The PDK used here is IHP SG13G2 with a modified .lib file: the timing, capacitance and power values were changed, while the .lef, .gds and wire RC files are unchanged. All results below are for the modified .lib, and differ from what the original PDK gives.

### config.mk
export PLATFORM = ihp-sg13g2
export DESIGN_NAME = uart_tx_arbiter
export DESIGN_NICKNAME = d
export VERILOG_FILES = /design/src/rtl/uart_tx_arbiter_pkg.sv /design/src/rtl/uart_rr_arb2.sv /design/src/rtl/uart_tx_arbiter.sv
export SDC_FILE = /design/constraint.sdc
export NUM_CORES = 1
export LEC_CHECK = 0
export BUFFER_PORTS_ARGS = -buffer_cell sg13g2_buf_4
export CORE_UTILIZATION = 39
export DETAILED_ROUTE_END_ITERATION = 8
export GPL_ROUTABILITY_DRIVEN = 0
export LIB_FILES = /design/modified/sg13g2_stdcell_typ_1p20V_25C.lib
export REMOVE_ABC_BUFFERS = 1
export SETUP_SLACK_MARGIN = 0.2
export SLEW_MARGIN = 5
export SYNTH_ARGS = -nofsm -noshare
export SYNTH_HDL_FRONTEND = slang
export SYNTH_HIERARCHICAL = 1
export SYNTH_SLANG_ARGS = --single-unit
### constraint.sdc
create_clock -name sysclk -period 2.45 [get_ports sysclk]
set_clock_uncertainty 0.05 [all_clocks]
set_input_delay 0.49 -clock sysclk [delete_from_list [all_inputs] [get_ports sysclk]]
set_output_delay 0.49 -clock sysclk [all_outputs]
set_load 0.01 [all_outputs]
### src/rtl/uart_tx_arbiter_pkg.sv
// rtl/uart_tx_arbiter_pkg.sv - shared UART data width, arbiter state encoding and counter sizing
package uart_tx_arbiter_pkg;

  localparam int DATA_WIDTH = 8;

  typedef logic [1:0] arb_state_t;

  localparam arb_state_t ST_IDLE = 2'd0;
  localparam arb_state_t ST_SEND = 2'd1;
  localparam arb_state_t ST_GAP  = 2'd2;

  // One spare bit so a counter can hold its own limit without wrapping.
  function automatic int cnt_width(input int limit);
    return $clog2(limit) + 1;
  endfunction

endpackage

### src/rtl/uart_rr_arb2.sv
// rtl/uart_rr_arb2.sv - two-way round-robin select; rr points at the requester favoured on a tie
module uart_rr_arb2 (
  input  logic sysclk,
  input  logic rst,
  input  logic enable,
  input  logic req0_valid,
  input  logic req1_valid,
  output logic grant0,
  output logic grant1
);

  logic rr;

  always_comb begin
    grant1 = enable & req1_valid & (~req0_valid | rr);
    grant0 = enable & req0_valid & (~req1_valid | ~rr);
  end

  always_ff @(posedge sysclk) begin
    if (rst) begin
      rr <= 1'b0;
    end else if (grant0) begin
      rr <= 1'b1;
    end else if (grant1) begin
      rr <= 1'b0;
    end
  end

endmodule

### src/rtl/uart_tx_arbiter.sv
// rtl/uart_tx_arbiter.sv - shares one UART transmitter between two byte requesters
module uart_tx_arbiter
  import uart_tx_arbiter_pkg::*;
#(
  parameter int GAP_CYCLES     = 16,
  parameter int TIMEOUT_CYCLES = 200000
) (
  input  logic                  sysclk,
  input  logic                  rst,
  input  logic                  req0_valid,
  input  logic                  req1_valid,
  input  logic [DATA_WIDTH-1:0] req0_byte,
  input  logic [DATA_WIDTH-1:0] req1_byte,
  output logic                  req0_ready,
  output logic                  req1_ready,
  output logic                  o_tx_start,
  output logic [DATA_WIDTH-1:0] o_tx_byte,
  input  logic                  i_tx_done,
  output logic                  o_busy,
  output logic                  o_grant,
  output logic                  o_timeout
);

  localparam int GW = cnt_width(GAP_CYCLES);
  localparam int TW = cnt_width(TIMEOUT_CYCLES);
  localparam logic [GW-1:0] GAP_LAST = GW'(GAP_CYCLES - 1);
  localparam logic [TW-1:0] TO_LAST  = TW'(TIMEOUT_CYCLES - 1);

  arb_state_t    state;
  arb_state_t    next_state;
  logic [TW-1:0] send_cnt;
  logic [GW-1:0] gap_cnt;
  logic          arb_en;
  logic          grant0;
  logic          grant1;
  logic          fire;
  logic          timeout_hit;

  // Holding arb_en low during reset keeps a same-cycle request from being accepted.
  assign arb_en      = (state == ST_IDLE) & ~rst;
  assign fire        = grant0 | grant1;
  assign req0_ready  = grant0;
  assign req1_ready  = grant1;
  assign timeout_hit = (state == ST_SEND) && (send_cnt == TO_LAST);

  uart_rr_arb2 u_arb (
    .sysclk     (sysclk),
    .rst        (rst),
    .enable     (arb_en),
    .req0_valid (req0_valid),
    .req1_valid (req1_valid),
    .grant0     (grant0),
    .grant1     (grant1)
  );

  always_ff @(posedge sysclk) begin
    if (rst) begin
      state <= ST_IDLE;
    end else begin
      state <= next_state;
    end
  end

  always_comb begin
    next_state = state;
    case (state)
      ST_IDLE: if (fire) next_state = ST_SEND;
      ST_SEND: if (i_tx_done || timeout_hit) next_state = (GAP_CYCLES == 0) ? ST_IDLE : ST_GAP;
      ST_GAP:  if (gap_cnt == GAP_LAST) next_state = ST_IDLE;
      default: next_state = ST_IDLE;
    endcase
  end

  always_comb begin
    o_tx_start = (state == ST_SEND);
    o_busy     = (state != ST_IDLE);
    o_timeout  = timeout_hit & ~i_tx_done;
  end

  always_ff @(posedge sysclk) begin
    if (rst) begin
      o_tx_byte <= '0;
      o_grant   <= 1'b0;
      send_cnt  <= '0;
      gap_cnt   <= '0;
    end else begin
      if (fire) begin
        o_tx_byte <= grant1 ? req1_byte : req0_byte;
        o_grant   <= grant1;
      end
      if (state == ST_SEND && next_state == ST_SEND && send_cnt != TO_LAST) begin
        send_cnt <= send_cnt + 1'b1;
      end else begin
        send_cnt <= '0;
      end
      if (state == ST_GAP && next_state == ST_GAP) begin
        gap_cnt <= gap_cnt + 1'b1;
      end else begin
        gap_cnt <= '0;
      end
    end
  end

endmodule

### ihp-sg13g2_excerpts/config.mk
# Some lines of ihp-sg13g2/config.mk
# The design's config.mk overrides what is set with ?=.
export DONT_USE_CELLS += \
sg13g2_lgcp_1 \
sg13g2_sighold \
sg13g2_slgcp_1 \
sg13g2_dfrbp_2
export MIN_ROUTING_LAYER    ?= Metal2
export MAX_ROUTING_LAYER    ?= Metal5
### ihp-sg13g2_excerpts/tech.lef
# Some lines of ihp-sg13g2/lef/sg13g2_tech.lef
LAYER Metal2
  TYPE ROUTING ;
  DIRECTION VERTICAL ;
  PITCH 0.48 ;
  WIDTH 0.20 ;
END Metal2
LAYER Metal3
  TYPE ROUTING ;
  DIRECTION HORIZONTAL ;
  PITCH 0.42 ;
  WIDTH 0.20 ;
END Metal3
LAYER Metal4
  TYPE ROUTING ;
  DIRECTION VERTICAL ;
  PITCH 0.48 ;
  WIDTH 0.20 ;
END Metal4
LAYER Metal5
  TYPE ROUTING ;
  DIRECTION HORIZONTAL ;
  PITCH 0.42 ;
  WIDTH 0.20 ;
END Metal5
# Some lines of ihp-sg13g2/lef/sg13g2_stdcell.lef
SITE CoreSite
  CLASS CORE ;
  SIZE 0.48 BY 3.78 ;
END CoreSite
### ihp-sg13g2_excerpts/setRC.tcl
# Some lines of ihp-sg13g2/setRC.tcl
# Resistance in kohm and capacitance in pF, per um of wire. Final timing uses extracted values instead.
set_layer_rc -layer Metal2 -resistance 2.53519E-03 -capacitance 1.69121E-04
set_layer_rc -layer Metal3 -resistance 1.54329E-03 -capacitance 1.82832E-04
set_layer_rc -layer Metal4 -resistance 6.31424E-04 -capacitance 1.66454E-04
set_layer_rc -layer Metal5 -resistance 6.84051E-04 -capacitance 8.57431E-05
set_wire_rc -signal -resistance 2.07259E-03 -capacitance 1.73072E-04
set_wire_rc -clock -resistance 2.48603E-03 -capacitance 1.44812E-04
### ihp-sg13g2_excerpts/modified/cells.lib
/* Modified .lib (not the original IHP SG13G2 values) */
/* Excerpt of the modified library that the flow read. Cells: for some kinds of gate, the type with
   the most instances after synthesis (run 1). It also covers part of the worst setup path after
   synthesis (run 1). Delay tables are given for some arcs of that path, cut to the rows and columns
   near its slews and loads. Of an arc's conditions, only those that set its delay on the path are
   kept. The other tables are samples, cut to their first index points. Other cells, attributes and
   tables are omitted. */
/* /design/modified/sg13g2_stdcell_typ_1p20V_25C.lib (modified) */
library (sg13g2_stdcell_typ_1p20V_25C) {
  delay_model : table_lookup;
  capacitive_load_unit (1,pf);
  leakage_power_unit : "1pW";
  time_unit : "1ns";
  voltage_unit : "1V";
  input_threshold_pct_fall : 50;
  input_threshold_pct_rise : 50;
  nom_voltage : 1.2;
  output_threshold_pct_fall : 50;
  output_threshold_pct_rise : 50;
  slew_lower_threshold_pct_fall : 20;
  slew_lower_threshold_pct_rise : 20;
  slew_upper_threshold_pct_fall : 80;
  slew_upper_threshold_pct_rise : 80;
  power_lut_template (POWER_7x7ds1) {
    variable_1 : input_transition_time;
    variable_2 : total_output_net_capacitance;
  }
  lu_table_template (TIMING_DELAY_7x7ds1) {
    variable_1 : input_net_transition;
    variable_2 : total_output_net_capacitance;
  }
  power_lut_template (passive_POWER_7x1ds1) {
    variable_1 : input_transition_time;
  }
  cell (sg13g2_a21oi_1) {
    area : 9.072;
    cell_leakage_power : 174.005;
    pin (Y) {
      direction : "output";
      function : "!((A1*A2)+B1)";
      timing () {
        related_pin : "B1";
        timing_sense : negative_unate;
        timing_type : combinational;
        when : "(A1 * !A2)";
        cell_rise (TIMING_DELAY_7x7ds1) {
          index_1 ("0.0186, 0.0966");
          index_2 ("0.001, 0.0234");
          values ( \
            "0.0641651, 0.257929", \
            "0.103638, 0.309023" \
          );
        }
      }
    }
    pin (A1) {
      direction : "input";
      capacitance : 0.00226044;
      rise_capacitance : 0.00223944;
      fall_capacitance : 0.00228144;
    }
    pin (A2) {
      direction : "input";
      capacitance : 0.00228712;
      rise_capacitance : 0.00232187;
      fall_capacitance : 0.00225237;
    }
    pin (B1) {
      direction : "input";
      capacitance : 0.00215872;
      rise_capacitance : 0.0022116;
      fall_capacitance : 0.00210584;
    }
  }
  cell (sg13g2_and4_1) {
    area : 14.5152;
    cell_leakage_power : 186.848;
    pin (X) {
      direction : "output";
      function : "(A*B*C*D)";
      timing () {
        related_pin : "A";
        timing_sense : positive_unate;
        timing_type : combinational;
        cell_rise (TIMING_DELAY_7x7ds1) {
          index_1 ("0.0186, 0.0966, 0.174");
          index_2 ("0.001, 0.0234, 0.039");
          values ( \
            "0.179777, 0.310707, 0.382704", \
            "0.227299, 0.359313, 0.431182", \
            "0.266112, 0.399574, 0.471922" \
          );
        }
      }
    }
    pin (A) {
      direction : "input";
      capacitance : 0.00213279;
      rise_capacitance : 0.00212076;
      fall_capacitance : 0.00214483;
    }
    pin (B) {
      direction : "input";
      capacitance : 0.00224621;
      rise_capacitance : 0.00227723;
      fall_capacitance : 0.00221518;
    }
    pin (C) {
      direction : "input";
      capacitance : 0.00224207;
      rise_capacitance : 0.00228147;
      fall_capacitance : 0.00220267;
    }
    pin (D) {
      direction : "input";
      capacitance : 0.00224924;
      rise_capacitance : 0.00229713;
      fall_capacitance : 0.00220133;
    }
  }
  cell (sg13g2_buf_1) {
    area : 7.2576;
    cell_leakage_power : 156.65;
    pin (X) {
      direction : "output";
      function : "A";
      timing () {
        related_pin : "A";
        timing_sense : positive_unate;
        timing_type : combinational;
        cell_rise (TIMING_DELAY_7x7ds1) {
          index_1 ("0.0966, 0.174, 0.3294");
          index_2 ("0.001, 0.0234, 0.039");
          values ( \
            "0.0746769, 0.134305, 0.173588", \
            "0.0934092, 0.153701, 0.192909", \
            "0.119617, 0.182434, 0.221567" \
          );
        }
      }
    }
    pin (A) {
      direction : "input";
      capacitance : 0.00183335;
      rise_capacitance : 0.00185711;
      fall_capacitance : 0.00180958;
    }
  }
  cell (sg13g2_dfrbpq_1) {
    area : 48.9888;
    cell_leakage_power : 495.201;
    pin (Q) {
      direction : "output";
      function : "IQ";
      timing () {
        related_pin : "CLK";
        timing_sense : non_unate;
        timing_type : rising_edge;
        cell_rise (TIMING_DELAY_7x7ds1) {
          index_1 ("0.0186, 0.0966, 0.174");
          index_2 ("0.001, 0.0234, 0.039");
          values ( \
            "0.242284, 0.343412, 0.410552", \
            "0.300519, 0.402538, 0.469858", \
            "0.340306, 0.442138, 0.50944" \
          );
        }
      }
    }
    pin (CLK) {
      direction : "input";
      capacitance : 0.00240962;
      rise_capacitance : 0.00258333;
      fall_capacitance : 0.00220696;
      internal_power () {
        rise_power (passive_POWER_7x1ds1) {
          index_1 ("0.0186, 0.0966, 0.174");
          values ( \
            "0.0149132, 0.0143917, 0.0144273" \
          );
        }
      }
    }
    pin (D) {
      direction : "input";
      capacitance : 0.00123507;
      rise_capacitance : 0.00122629;
      fall_capacitance : 0.00124386;
    }
    pin (RESET_B) {
      direction : "input";
      capacitance : 0.00442539;
      rise_capacitance : 0.00443403;
      fall_capacitance : 0.00441819;
    }
    ff (IQ,IQN) {
      clear : "RESET_B'";
      clocked_on : "CLK";
      next_state : "D";
    }
  }
  cell (sg13g2_inv_1) {
    area : 5.4432;
    cell_leakage_power : 69.9336;
    pin (Y) {
      direction : "output";
      function : "!(A)";
      timing () {
        related_pin : "A";
        timing_sense : negative_unate;
        timing_type : combinational;
        cell_rise (TIMING_DELAY_7x7ds1) {
          index_1 ("0.0186, 0.0966, 0.174");
          index_2 ("0.001, 0.0234, 0.039");
          values ( \
            "0.0207703, 0.0857459, 0.129418", \
            "0.0402317, 0.128653, 0.174065", \
            "0.0499539, 0.16264, 0.213349" \
          );
        }
      }
    }
    pin (A) {
      direction : "input";
      capacitance : 0.00272408;
      rise_capacitance : 0.00277324;
      fall_capacitance : 0.00267492;
    }
  }
  cell (sg13g2_mux2_1) {
    area : 18.144;
    cell_leakage_power : 278.363;
    pin (X) {
      direction : "output";
      function : "(!S*A0)+(S*A1)";
      timing () {
        related_pin : "S";
        timing_sense : negative_unate;
        timing_type : combinational;
        when : "(A0 * !A1)";
        cell_fall (TIMING_DELAY_7x7ds1) {
          index_1 ("0.0966, 0.174");
          index_2 ("0.001, 0.0234, 0.039");
          values ( \
            "0.187471, 0.259417, 0.298928", \
            "0.21066, 0.282477, 0.322151" \
          );
        }
      }
      internal_power () {
        related_pin : "S";
        rise_power (POWER_7x7ds1) {
          index_1 ("0.0186, 0.0966, 0.174");
          index_2 ("0.001, 0.0234");
          values ( \
            "0.00862293, 0.0089845", \
            "0.00853616, 0.00887939", \
            "0.00850652, 0.00878249" \
          );
        }
      }
    }
    pin (A0) {
      direction : "input";
      capacitance : 0.00180736;
      rise_capacitance : 0.00183496;
      fall_capacitance : 0.00177975;
    }
    pin (A1) {
      direction : "input";
      capacitance : 0.001875;
      rise_capacitance : 0.00190249;
      fall_capacitance : 0.00184751;
    }
    pin (S) {
      direction : "input";
      capacitance : 0.0032827;
      rise_capacitance : 0.00331278;
      fall_capacitance : 0.00325262;
    }
  }
  cell (sg13g2_nand2_1) {
    area : 7.2576;
    pin (Y) {
      direction : "output";
      function : "!(A*B)";
      timing () {
        related_pin : "B";
        timing_sense : negative_unate;
        timing_type : combinational;
        cell_fall (TIMING_DELAY_7x7ds1) {
          index_1 ("0.0966, 0.174, 0.3294");
          index_2 ("0.001, 0.0234");
          values ( \
            "0.053725, 0.148554", \
            "0.0665741, 0.176723", \
            "0.0830998, 0.222827" \
          );
        }
      }
    }
    pin (A) {
      direction : "input";
      capacitance : 0.00242418;
      rise_capacitance : 0.00245922;
      fall_capacitance : 0.00238914;
    }
    pin (B) {
      direction : "input";
      capacitance : 0.00250162;
      rise_capacitance : 0.00260067;
      fall_capacitance : 0.00240257;
    }
  }
  cell (sg13g2_nand4_1) {
    area : 10.8864;
    cell_leakage_power : 130.032;
    pin (Y) {
      direction : "output";
      function : "!(A*B*C*D)";
    }
    pin (A) {
      direction : "input";
      capacitance : 0.00241167;
      rise_capacitance : 0.00243807;
      fall_capacitance : 0.00238525;
    }
    pin (B) {
      direction : "input";
      capacitance : 0.00252869;
      rise_capacitance : 0.00260986;
      fall_capacitance : 0.0024475;
    }
    pin (C) {
      direction : "input";
      capacitance : 0.00254442;
      rise_capacitance : 0.00263627;
      fall_capacitance : 0.00245256;
    }
    pin (D) {
      direction : "input";
      capacitance : 0.00251945;
      rise_capacitance : 0.00262187;
      fall_capacitance : 0.00241703;
    }
  }
  cell (sg13g2_nor2_1) {
    area : 7.2576;
    cell_leakage_power : 98.679;
    pin (Y) {
      direction : "output";
      function : "!(A+B)";
      timing () {
        related_pin : "B";
        timing_sense : negative_unate;
        timing_type : combinational;
        cell_fall (TIMING_DELAY_7x7ds1) {
          index_1 ("0.0966, 0.174");
          index_2 ("0.001, 0.0234");
          values ( \
            "0.037581, 0.104209", \
            "0.0474529, 0.134117" \
          );
        }
      }
    }
    pin (A) {
      direction : "input";
      capacitance : 0.00288865;
      rise_capacitance : 0.00286157;
      fall_capacitance : 0.00291572;
    }
    pin (B) {
      direction : "input";
      capacitance : 0.00277311;
      rise_capacitance : 0.00284313;
      fall_capacitance : 0.00270307;
    }
  }
  cell (sg13g2_nor3_1) {
    area : 9.072;
    pin (Y) {
      direction : "output";
      function : "!(A+B+C)";
      timing () {
        related_pin : "C";
        timing_sense : negative_unate;
        timing_type : combinational;
        cell_rise (TIMING_DELAY_7x7ds1) {
          index_1 ("0.0186, 0.0966");
          index_2 ("0.001, 0.0234");
          values ( \
            "0.0478239, 0.222636", \
            "0.0695374, 0.248228" \
          );
        }
      }
    }
    pin (A) {
      direction : "input";
      capacitance : 0.00286043;
      rise_capacitance : 0.00282162;
      fall_capacitance : 0.00289923;
    }
    pin (B) {
      direction : "input";
      capacitance : 0.00287115;
      rise_capacitance : 0.00286202;
      fall_capacitance : 0.00288029;
    }
    pin (C) {
      direction : "input";
      capacitance : 0.00275382;
      rise_capacitance : 0.00282737;
      fall_capacitance : 0.00268027;
    }
  }
  cell (sg13g2_o21ai_1) {
    area : 9.072;
    cell_leakage_power : 158.3;
    pin (Y) {
      direction : "output";
      function : "!((A1+A2)*B1)";
      timing () {
        related_pin : "A2";
        timing_sense : negative_unate;
        timing_type : combinational;
        cell_rise (TIMING_DELAY_7x7ds1) {
          index_1 ("0.0186, 0.0966");
          index_2 ("0.001, 0.0234");
          values ( \
            "0.0900651, 0.333201", \
            "0.135362, 0.388068" \
          );
        }
      }
    }
    pin (A1) {
      direction : "input";
      capacitance : 0.00310183;
      rise_capacitance : 0.00318705;
      fall_capacitance : 0.00301661;
    }
    pin (A2) {
      direction : "input";
      capacitance : 0.00307335;
      rise_capacitance : 0.00324534;
      fall_capacitance : 0.00290137;
    }
    pin (B1) {
      direction : "input";
      capacitance : 0.00295286;
      rise_capacitance : 0.00303565;
      fall_capacitance : 0.00287007;
    }
  }
  cell (sg13g2_or2_1) {
    area : 9.072;
    cell_leakage_power : 96.5118;
    pin (X) {
      direction : "output";
      function : "(A+B)";
      timing () {
        related_pin : "A";
        timing_sense : positive_unate;
        timing_type : combinational;
        cell_rise (TIMING_DELAY_7x7ds1) {
          index_1 ("0.0186, 0.0966, 0.174");
          index_2 ("0.001, 0.0234, 0.039");
          values ( \
            "0.0682037, 0.148033, 0.200587", \
            "0.113172, 0.193634, 0.246252", \
            "0.142171, 0.223685, 0.276254" \
          );
        }
      }
    }
    pin (A) {
      direction : "input";
      capacitance : 0.001975;
      rise_capacitance : 0.00196744;
      fall_capacitance : 0.00198255;
    }
    pin (B) {
      direction : "input";
      capacitance : 0.0018377;
      rise_capacitance : 0.00187917;
      fall_capacitance : 0.00179622;
    }
  }
  cell (sg13g2_tiehi) {
    area : 7.2576;
    cell_leakage_power : 102.196;
    pin (L_HI) {
      direction : "output";
      function : "1";
    }
  }
  cell (sg13g2_xnor2_1) {
    area : 14.5152;
    cell_leakage_power : 243.459;
    pin (Y) {
      direction : "output";
      function : "!(A^B)";
      timing () {
        related_pin : "A";
        timing_sense : non_unate;
        timing_type : combinational;
        cell_rise (TIMING_DELAY_7x7ds1) {
          index_1 ("0.0186, 0.0966, 0.174");
          index_2 ("0.001, 0.0234, 0.039");
          values ( \
            "0.0538521, 0.184551, 0.273584", \
            "0.0811184, 0.216397, 0.30579", \
            "0.0980567, 0.243903, 0.334069" \
          );
        }
      }
      internal_power () {
        related_pin : "B";
        rise_power (POWER_7x7ds1) {
          index_1 ("0.0186, 0.0966, 0.174");
          index_2 ("0.001, 0.0234");
          values ( \
            "0.0114547, 0.0114071", \
            "0.0109692, 0.0111962", \
            "0.0109772, 0.0112162" \
          );
        }
      }
    }
    pin (A) {
      direction : "input";
      capacitance : 0.00399147;
      rise_capacitance : 0.00401504;
      fall_capacitance : 0.00396791;
    }
    pin (B) {
      direction : "input";
      capacitance : 0.0036127;
      rise_capacitance : 0.00362782;
      fall_capacitance : 0.00359758;
    }
  }
}
The following results are with the modified .lib, not the original.
# Use of the excerpt's cells after synthesis (run 1)
[synth_cells_by_type] cell="dfrbpq_1" count=36 area_um2=1763.6
[synth_cells_by_type] cell="nor2_1" count=23 area_um2=166.9
[synth_cells_by_type] cell="nor3_1" count=22 area_um2=199.6
[synth_cells_by_type] cell="xnor2_1" count=14 area_um2=203.2
[synth_cells_by_type] cell="o21ai_1" count=11 area_um2=99.8
[synth_cells_by_type] cell="mux2_1" count=10 area_um2=181.4
[synth_cells_by_type] cell="nand4_1" count=9 area_um2=98.0
[synth_cells_by_type] cell="nand2_1" count=9 area_um2=65.3
[synth_cells_by_type] cell="inv_1" count=9 area_um2=49.0
[synth_cells_by_type] cell="buf_1" count=8 area_um2=58.1
[synth_cells_by_type] cell="a21oi_1" count=4 area_um2=36.3
[synth_cells_by_type] cell="and4_1" count=3 area_um2=43.5
[synth_cells_by_type] cell="tiehi" count=2 area_um2=14.5
[synth_cells_by_type] cell="or2_1" count=1 area_um2=9.1
[synth_cells_by_type] cell="types not in the excerpt (11)" count=36 area_um2=440.9
[synth_cells_by_type] cell="all cells" count=197 area_um2=3429.2

# Worst setup path after synthesis (run 1), arc by arc
# OpenSTA, ideal clock, no wires.
[synth_launch] kind="input-to-reg" input_arrival_ns=0.4900
[synth_path_arcs] cell="buf_1" pins="A -> X" edge_in_out="fall -> fall" input_slew_ns=0.0000 fanout=10 load_cap_pF=0.0289 arc_delay_ns=0.1009 t_out_ns=0.5909
[synth_path_arcs] cell="nor3_1" pins="C -> Y" edge_in_out="fall -> rise" input_slew_ns=0.0865 fanout=5 load_cap_pF=0.0129 arc_delay_ns=0.1612 t_out_ns=0.7521
[synth_path_arcs] cell="nand2_1" pins="B -> Y" edge_in_out="rise -> fall" input_slew_ns=0.1757 fanout=1 load_cap_pF=0.0021 arc_delay_ns=0.0722 t_out_ns=0.8243
[synth_path_arcs] cell="a21oi_1" pins="B1 -> Y" edge_in_out="fall -> rise" input_slew_ns=0.0396 fanout=2 load_cap_pF=0.0119 arc_delay_ns=0.1702 t_out_ns=0.9945
[synth_path_arcs] cell="buf_1" pins="A -> X" edge_in_out="rise -> rise" input_slew_ns=0.1827 fanout=10 load_cap_pF=0.0325 arc_delay_ns=0.1782 t_out_ns=1.1727
[synth_path_arcs] cell="mux2_1" pins="S -> X" edge_in_out="rise -> fall" input_slew_ns=0.1272 fanout=1 load_cap_pF=0.0029 arc_delay_ns=0.2027 t_out_ns=1.3755
[synth_path_arcs] cell="o21ai_1" pins="A2 -> Y" edge_in_out="fall -> rise" input_slew_ns=0.0392 fanout=1 load_cap_pF=0.0028 arc_delay_ns=0.1222 t_out_ns=1.4977
[synth_path_arcs] cell="nor2_1" pins="B -> Y" edge_in_out="rise -> fall" input_slew_ns=0.1079 fanout=1 load_cap_pF=0.0012 arc_delay_ns=0.0398 t_out_ns=1.5375
[synth_path_end] t_arrival_ns=1.5375 t_required_ns=2.2126 slack_ns=0.6751

The following results are with the modified .lib, not the original.
==> impl_metrics.toml, run 1 <==
[power]
p_comb_share_pct = 7.2
power_density_nw_per_um2 = 346
sw_frac_of_total_pct = 11.7
p_seq_share_pct = 74.9
leakage_nw = 458
p_int_mw = 1.31
p_clk_share_pct = 17.8
switchingPower_mw = 0.174
ir_worst_vdd_uv = 1710

[floorplanning]
dieArea_um2 = 16600
die_h_um = 129
die_w_um = 129
core_area_um2 = 8450
nWellTaps = 0
start_util_pct = 40.6
rows = 24
pin_count = 35

[synthesis]
yosysSeqAreaShare_pct = 51.4
synth_cell_type_count = 25
synth_cells = 197
synth.top_cell.area_share_pct = 51.4
synth_top_cell_by_area = "dfrbpq_1"
synth_warnings = 4
syn_avg_cell_area_um2 = 17.4
synth_common_cells = "36 x dfrbpq_1, 23 x nor2_1, 22 x nor3_1"
yosys-top-cells-area = "dfrbpq_1 51%, xnor2_1 5.9%, nor3_1 5.8%, mux2_1 5.3%, nor2_1 4.9%"
synth_area_um2 = 3430
yosys_most_used_dff = "dfrbpq_1"
yosysMostFrequentCell = "dfrbpq_1"
synth_seq_cells = 36

[setup_path]
critPathLaunchType = "flop"
crit_path_top_delay_cell = "dfrbpq_1"
end_kind = "primary output"
worstPathCellList = "nand4_1, nor2_1, nand4_1, nor2_1, buf_4"
worstSetupPathType = "flop to primary output"
cp.arrival_ns = 1.33
cp.required_ns = 1.91
critPathMaxStageDelay_ns = 0.36
cp_max_fo = 7

[placed_design]
hpwl_um = 4380
port_buffers = 34
pre_cts_slack_ns = 0.524

[cts]
insertion_delay_ns = 0.19
clock_sinks = 36
hold_buffers = 0
cts-root-buf = "buf_4"
cts_htree_levels = 3
cts_resized = 0
cts_max_path_buffers = 2
clkTransAtPathRegs_ns = 0.03
numCtsBuffers = 9
post-cts-setup-buffers = 0
cts_tree = "done"

[timing]
finalCritPeriodShare_pct = 76.2
min_period_ns = 1.87
max_slew_margin_pct = 85.2
setup_slack_ns = 0.583
hold_viol = 0
finalSetupViolCount = 0
worstMarginPinSlew_ns = 0.371
fmax_ghz = 0.536
drv_fanout = 0
rsz0062_at_grt = "false"
finalSetupTns_ns = 0
slew_violations = 0

[global_routing]
grt_pass1_vias = 1547
grt_usage_pct = 5.00
antenna_found_initial = 0
grt_start_max_net_pins = 9
grt_pass1_wl_um = 9070
grt_overflow_total = 0

[route]
postRouteAntennaNets = 0
initialDrtViolationCount = 43
via_per_inst = 5.36
dr.pass1.iters = 4
num_vias = 1496
wl_per_cell_um = 20.4
finalWirelength_um = 5680
metal2_length_um = 3150
dr_wl_metal4_um = 63
drc_errors = 0
dr_wl_metal3_um = 2470

[cells_and_area]
fin_nets = 298
num_antenna_cells = 0
drive_gt1_share_pct = 16.5
syn2layout_area_growth_pct = 25.3

[worst_hold_path]
hp-class = "flop to flop"

[run]
drv_cap = 0

[run_status]
status = "finished, final reports clean"
[sequential cells by signal, summed over array words and instances, names as in the netlist]
name	cells
o_grant	1
state	2
u_arb/rr	1
o_tx_byte	8
send_cnt	19
gap_cnt	5
[per-stage QoR]
step / power [mW] / cell area [µm²] / util, % / hold WS (ns) / std cells
finish: 1.49 / 4300 / 50.9 / 0.388 / 279
detailed placement: 1.23 / 4140 / 49.1 / 0.380 / 266
floorplan: 1.18 / 3570 / - / 0.344 / 221
global route: 1.54 / 4300 / 50.9 / 0.392 / 279
global placement: 1.23 / 4140 / 49.1 / 0.378 / 266
CTS: 1.50 / 4300 / 50.9 / 0.397 / 279
[cell type report]
cell class,count,area [µm²]
clock buffers,9,131
clock inverters,4,21.8
fillers,503,4150
inverters,9,49.0
multi-input cells,140,1500
flip-flops and latches,36,1760
tie cells,36,261
repair buffers,45,573
[metal layers]
metal   vias up  part of all wire [%]  track usage, %
Metal2      648                    55            12.8
Metal4        0                   1.1          0.0575
Metal1      836                     -               -
Metal3       12                    43            7.72
Metal5        -                     0               0
[cells by family (layout without fill, tap and decap cells)]
kind of cell,Yosys count,after routing,share of synthesized area (%)
xor+xnor,19,19,8.04
simple gates,95,95,26.0
buf+inv,19,67,4.50
mux,10,10,5.29
compound gates,16,16,4.34
other cells,2,36,0.423
flops,36,36,51.4
[path summary, 6_finish.rpt]
path	end	depth (start not counted)	slack, ns	from
worst max-delay path	o_timeout	5	0.58	send_cnt[0]$_SDFF_PP0_
worst min register to register	gap_cnt[0]$_SDFF_PP0_	1	0.39	gap_cnt[0]$_SDFF_PP0_
worst max register to register	send_cnt[10]$_SDFF_PP0_	5	0.68	send_cnt[0]$_SDFF_PP0_
worst min-delay path	gap_cnt[0]$_SDFF_PP0_	1	0.39	gap_cnt[0]$_SDFF_PP0_
[critical path, delay by kind of cell, from the launching register on]
kind | cells | cell delay, ns
AND/OR/NAND/NOR | 4 | 0.68
flip-flops | 1 | 0.36
buffers and inverters | 1 | 0.10
[placed cells by master (no fill, tap or decap), types with 2 or more instances in the layout]
cell      Yosys  final
nand4_1       9      9
and2_1        2      2
mux2_1       10     10
nor4_2        2      2
a21oi_1       4      4
nor4_1        9      9
o21ai_1      11     11
nand2_1       9      9
tiehi         2     36
dfrbpq_1     36     36
buf_1         8     11
nor2_1       23     23
xnor2_1      14     14
nor3_1       22     22
nand3_1       3      3
inv_1         9     13
nand2b_1      9      9
xor2_1        5      5
and4_1        3      3
buf_4         0     43
[power by group through the flow]
stage               sequential, mW  clock, mW  combinational, mW
global route                  1.11      0.302              0.120
floorplan                     1.13          0             0.0507
finish                        1.12      0.265              0.108
CTS                           1.11      0.277              0.109
global placement              1.13          0              0.108
detailed placement            1.13          0              0.108
No activity file was read; power rests on OpenSTA's default activity.
==> run 2: changes to the inputs <==
- clock period: 2.45 -> 1.8 ns (I/O delays scaled with it)
The following results are with the modified .lib, not the original.
==> run 2 against run 1 <==
Against the previous run:
- worst hold slack got worse by 0.030 ns
- worst setup slack got worse by 0.30 ns
- count of clock-buffer cells in the layout unchanged
- wire length increased by 5.0%
- via count increased by 3.3%
- sequential cell count unchanged
- clock power increased by 42%
- design area increased by 2.6%
- register-to-register slack got worse by 0.34 ns
- critical path depth unchanged
- non-clock buffer count increased by 12
==> impl_metrics.toml, run 2 (synthesis gave the netlist of run 1 again) <==
[setup_path]
r2r_slack_ns = 0.34
critPathLaunchType = "flop"
worstSetupPathType = "flop to primary output"
crit_buf_inv = 2
crit_path_top_delay_cell = "dfrbpq_2"
cp_max_fo = 6
end_kind = "primary output"
rr_endpoint = "state[1]$_SDFF_PP0_"
worstPathCellList = "nor3_1, buf_1, nand2_1, a21oi_2, buf_4"
rr_startpoint = "send_cnt[3]$_SDFF_PP0_"
r2r_cells = 4
cp_top_family = "flip-flops"
cp.arrival_ns = 1.11
critPathMaxStageDelay_ns = 0.31
cp.required_ns = 1.39

[worst_hold_path]
hp-class = "primary input to flop"
worstHoldPathCells = 3
holdPathEnd = "u_arb/rr$_SDFFE_PP0P_"
hp-start = "req0_valid"

[timing]
hold_viol = 0
min_period_ns = 1.52
fmax_ghz = 0.657
slew_violations = 0
finalCritPeriodShare_pct = 84.5
setup_slack_ns = 0.279
drv_fanout = 0
finalSetupTns_ns = 0
max_slew_margin_pct = 90.7
worstMarginPinSlew_ns = 0.234
rsz0062_at_grt = "true"
finalSetupViolCount = 0

[floorplanning]
dieArea_um2 = 16600
nWellTaps = 0
die_h_um = 129
rows = 24
start_util_pct = 40.6
core_area_um2 = 8450
die_w_um = 129
pin_count = 35

[cts]
cts_max_path_buffers = 2
insertion_delay_ns = 0.19
clock_sinks = 36
clkTransAtPathRegs_ns = 0.04
numCtsBuffers = 9
cts-root-buf = "buf_4"
cts_htree_levels = 3
cts_tree = "done"

[cells_and_area]
syn2layout_area_growth_pct = 28.6
top_register = "send_cnt"
largest_register_ffs = 19
layout_commonest_cell = "buf_4"
n_fill_cell = 510
final_cells = 291
stdcell_area_um2 = 4410
layout_common_cells = "43 x buf_4, 36 x tiehi, 27 x dfrbpq_1"
reg_top3 = "send_cnt (19), o_tx_byte (8), gap_cnt (5)"
drive_gt1_share_pct = 19.9
fin_nets = 310
num_antenna_cells = 0

[route]
wl_per_cell_um = 20.5
postRouteAntennaNets = 0
dr_wl_metal3_um = 2760
initialDrtViolationCount = 54
drc_errors = 0
finalWirelength_um = 5960
dr.pass1.iters = 4
metal2_length_um = 3110
num_vias = 1546
via_per_inst = 5.31
dr_wl_metal4_um = 91

[placed_design]
hpwl_um = 4610
pre_cts_slack_ns = 0.239
place_area_um2 = 4210
dp.cells = 275
port_buffers = 34

[power]
ir_worst_vdd_uv = 2840
leakage_nw = 444
power_density_nw_per_um2 = 465

[global_routing]
grt_overflow_total = 0
grt_usage_pct = 5.32
antenna_found_initial = 0
grt_start_max_net_pins = 9
grt_pass1_vias = 1638
grt_pass1_wl_um = 9730

[run]
drv_cap = 0

[run_status]
status = "finished, final reports clean"
## run 2: layer usage
layer / GRT usage [%] / share of wire, %
Metal5: 0 / 0
Metal4: 0 / 1.5
Metal3: 8.73 / 46
Metal2: 13.0 / 52
## run 2: final cells by class
class	count	area [µm²]	area share, %
Sequential cell	36	1780	40.4
Inverter	9	49.0	1.11
Multi-Input combinational cell	140	1500	34.1
Tie cell	36	261	5.93
Clock buffer	9	131	2.96
Timing Repair Buffer	57	664	15.1
Clock inverter	4	21.8	0.494
## run 2: where the power goes
group | switching, mW | total [mW] | internal, mW
Combinational | 0.0628 | 0.154 | 0.0912
Clock | 0.182 | 0.376 | 0.194
Sequential | 0.0103 | 1.52 | 1.51
Total | 0.255 | 2.05 | 1.79
## run 2: worst min-delay path: cells and delay by family
kind,cells,cell delay (ns)
AND/OR/NAND/NOR,1,0.04
buffers and inverters,1,0.06
AO/OA/AOI/OAI,1,0.09
## run 2: stage by stage
stage	power, mW	utilization, %	hold WS [ns]
3_3_place_gp	1.68	49.8	0.380
2_1_floorplan	1.60	-	0.344
6_report	2.05	52.2	0.358
5_1_grt	2.12	52.2	0.359
4_1_cts	2.06	51.7	0.349
3_5_place_dp	1.68	49.8	0.379
## run 2: repair_timing
item,in CTS,in global routing
hold buffers,0,0
pin swaps,0,0
gates cloned,0,0
setup buffers,0,3
resized for setup,1,11
endpoints found under the setup margin,1,3
## run 2: worst max-delay path by stage
stage                                           end  slack [ns]                start  depth (start not counted)
after CTS                                req1_ready        0.24  state[0]$_SDFF_PP0_                          5
after floorplan                 state[0]$_SDFF_PP0_     -0.0004                  rst                          5
final                                    req1_ready        0.28  state[0]$_SDFF_PP0_                          5
after global routing                     req1_ready        0.17  state[0]$_SDFF_PP0_                          5
after global placement    o_tx_byte[1]$_SDFFE_PP0P_        0.27                  rst                          8
after detailed placement        state[0]$_SDFF_PP0_        0.24                  rst                          7
==> run 3: changes to the inputs <==
- clock period: 1.8 -> 1.5 ns (I/O delays scaled with it)
The following results are with the modified .lib, not the original.
==> run 3 against run 2 <==
Against the previous run:
- wire length increased by 14%
- non-clock buffer count increased by 32
- combinational power increased by 49%
- global-route usage increased by 0.18 points
- critical endpoint is now o_timeout
- largest cell class unchanged
==> impl_metrics.toml, run 3 (synthesis gave the netlist of run 1 again) <==
[run_status]
status = "finished, final reports clean"

[global_routing]
grt_overflow_total = 0
grt_start_max_net_pins = 9
grt_pass1_vias = 1712
grt_usage_pct = 5.50
antenna_found_initial = 0
grt_pass1_wl_um = 10000

[floorplanning]
die_w_um = 129
die_h_um = 129
nWellTaps = 0
rows = 24
core_area_um2 = 8450
pin_count = 35
dieArea_um2 = 16600
start_util_pct = 40.6

[cells_and_area]
final_cells = 323
syn2layout_area_growth_pct = 47.2
fin_nets = 342
layout_common_cells = "42 x buf_4, 36 x tiehi, 30 x buf_1"
n_fill_cell = 452
num_antenna_cells = 0
layout_commonest_cell = "buf_4"
top_register = "send_cnt"
largest_register_ffs = 19
drive_gt1_share_pct = 33.1
reg_top3 = "send_cnt (19), o_tx_byte (8), gap_cnt (5)"
fin_util_pct = 59.8

[timing]
max_slew_margin_pct = 88.9
slew_violations = 0
fmax_ghz = 0.687
finalSetupViolCount = 0
finalSetupTns_ns = 0
setup_slack_ns = 0.0450
rsz0062_at_grt = "true"
finalCritPeriodShare_pct = 97.0
holdWs_ns = 0.309
drv_fanout = 0
hold_viol = 0
worstMarginPinSlew_ns = 0.278
min_period_ns = 1.46

[setup_path]
cp_top_family = "simple AND/OR/NAND/NOR gates"
cp.arrival_ns = 1.11
worstSetupPathType = "flop to primary output"
cp_max_fo = 4
r2r_cells = 8
path_common_cell = "nand4_1"
crit_path_top_delay_cell = "dfrbpq_2"
end_kind = "primary output"
worstPathCellList = "buf_8, nand4_1, nor4_2, nand4_1, nor2_1, buf_4"
crit_buf_inv = 2
cp.required_ns = 1.15
cp.depth = 6
critPathLaunchType = "flop"
critPathMaxStageDelay_ns = 0.30

[power]
p_int_mw = 2.18
p_comb_share_pct = 9.2
p_seq_share_pct = 73.0
power_density_nw_per_um2 = 494
ir_worst_vdd_uv = 4100
sw_frac_of_total_pct = 12.5
p_clk_share_pct = 17.7
switchingPower_mw = 0.311
leakage_nw = 393

[worst_hold_path]
hp-class = "primary input to flop"
worstHoldPathCells = 3

[placed_design]
dp.cells = 283
port_buffers = 34
hpwl_um = 4600
pre_cts_slack_ns = 0.0510

[route]
dr.pass1.iters = 4
via_per_inst = 5.26
dr_wl_metal4_um = 147
dr_wl_metal3_um = 2870
postRouteAntennaNets = 0
wl_per_cell_um = 21.0
drc_errors = 0
metal2_length_um = 3770
num_vias = 1700
finalWirelength_um = 6790
initialDrtViolationCount = 92

[cts]
cts_htree_levels = 3
cts_tree = "done"
clock_sinks = 36
insertion_delay_ns = 0.19
cts_max_path_buffers = 2
clkTransAtPathRegs_ns = 0.04
numCtsBuffers = 9
cts-root-buf = "buf_4"

[run]
drv_cap = 0
## run 3: changes by cell type in the layout (fill, tap and decap cells not counted), sizes merged
cell	change
buf	+32
## run 3: power by group through the flow
stage | Sequential [mW] | Combinational [mW] | Clock, mW
2_1_floorplan | 1.84 | 0.0829 | 0
3_3_place_gp | 1.84 | 0.181 | 0
3_5_place_dp | 1.84 | 0.181 | 0
4_1_cts | 1.82 | 0.196 | 0.456
5_1_grt | 1.82 | 0.250 | 0.503
6_report | 1.82 | 0.230 | 0.443
## run 3: stage by stage
| stage | power, mW | cell area [µm²] |
|---|---|---|
| after floorplan | 1.92 | 3570 |
| after global placement | 2.02 | 4270 |
| after detailed placement | 2.02 | 4270 |
| after CTS | 2.47 | 4640 |
| after global routing | 2.57 | 5050 |
| final | 2.50 | 5050 |
## run 3: what timing repair did
item                                    4_1_cts  5_1_grt
gates resized for setup                      24       48
endpoints found under the setup margin       27       31
setup buffers                                13       14
pin swaps                                    11       22
hold buffers                                  0        0
## run 3: area by class of cell
type	instances	area (µm²)	share of cell area, %
Clock buffer	9	131	2.59
Tie cell	36	261	5.18
Inverter	9	49.0	0.971
Sequential cell	36	1780	35.2
Timing Repair Buffer	89	1090	21.6
Clock inverter	4	21.8	0.431
Multi-Input combinational cell	140	1720	34.0
## run 3: routing by layer
layer	vias up	global-route usage, %	part of all wire (%)
Metal4	0	0	2.2
Metal5	-	0	0
Metal1	927	-	-
Metal3	35	8.49	42
Metal2	738	14.2	55
## run 3: tightest hold or removal path, stage by stage
cell and delay [ns]:
buf_4 0.06, a21oi_1 0.10, nor3_1 0.05
## run 3: worst paths after layout
| check | slack, ns | endpoint | from |
|---|---|---|---|
| max | 0.04 | o_timeout | send_cnt[17]$_SDFF_PP0_ |
| min | 0.31 | u_arb/rr$_SDFFE_PP0P_ | req0_valid |
| max reg2reg | 0.11 | send_cnt[6]$_SDFF_PP0_ | send_cnt[17]$_SDFF_PP0_ |
| min reg2reg | 0.41 | gap_cnt[3]$_SDFF_PP0_ | gap_cnt[3]$_SDFF_PP0_ |
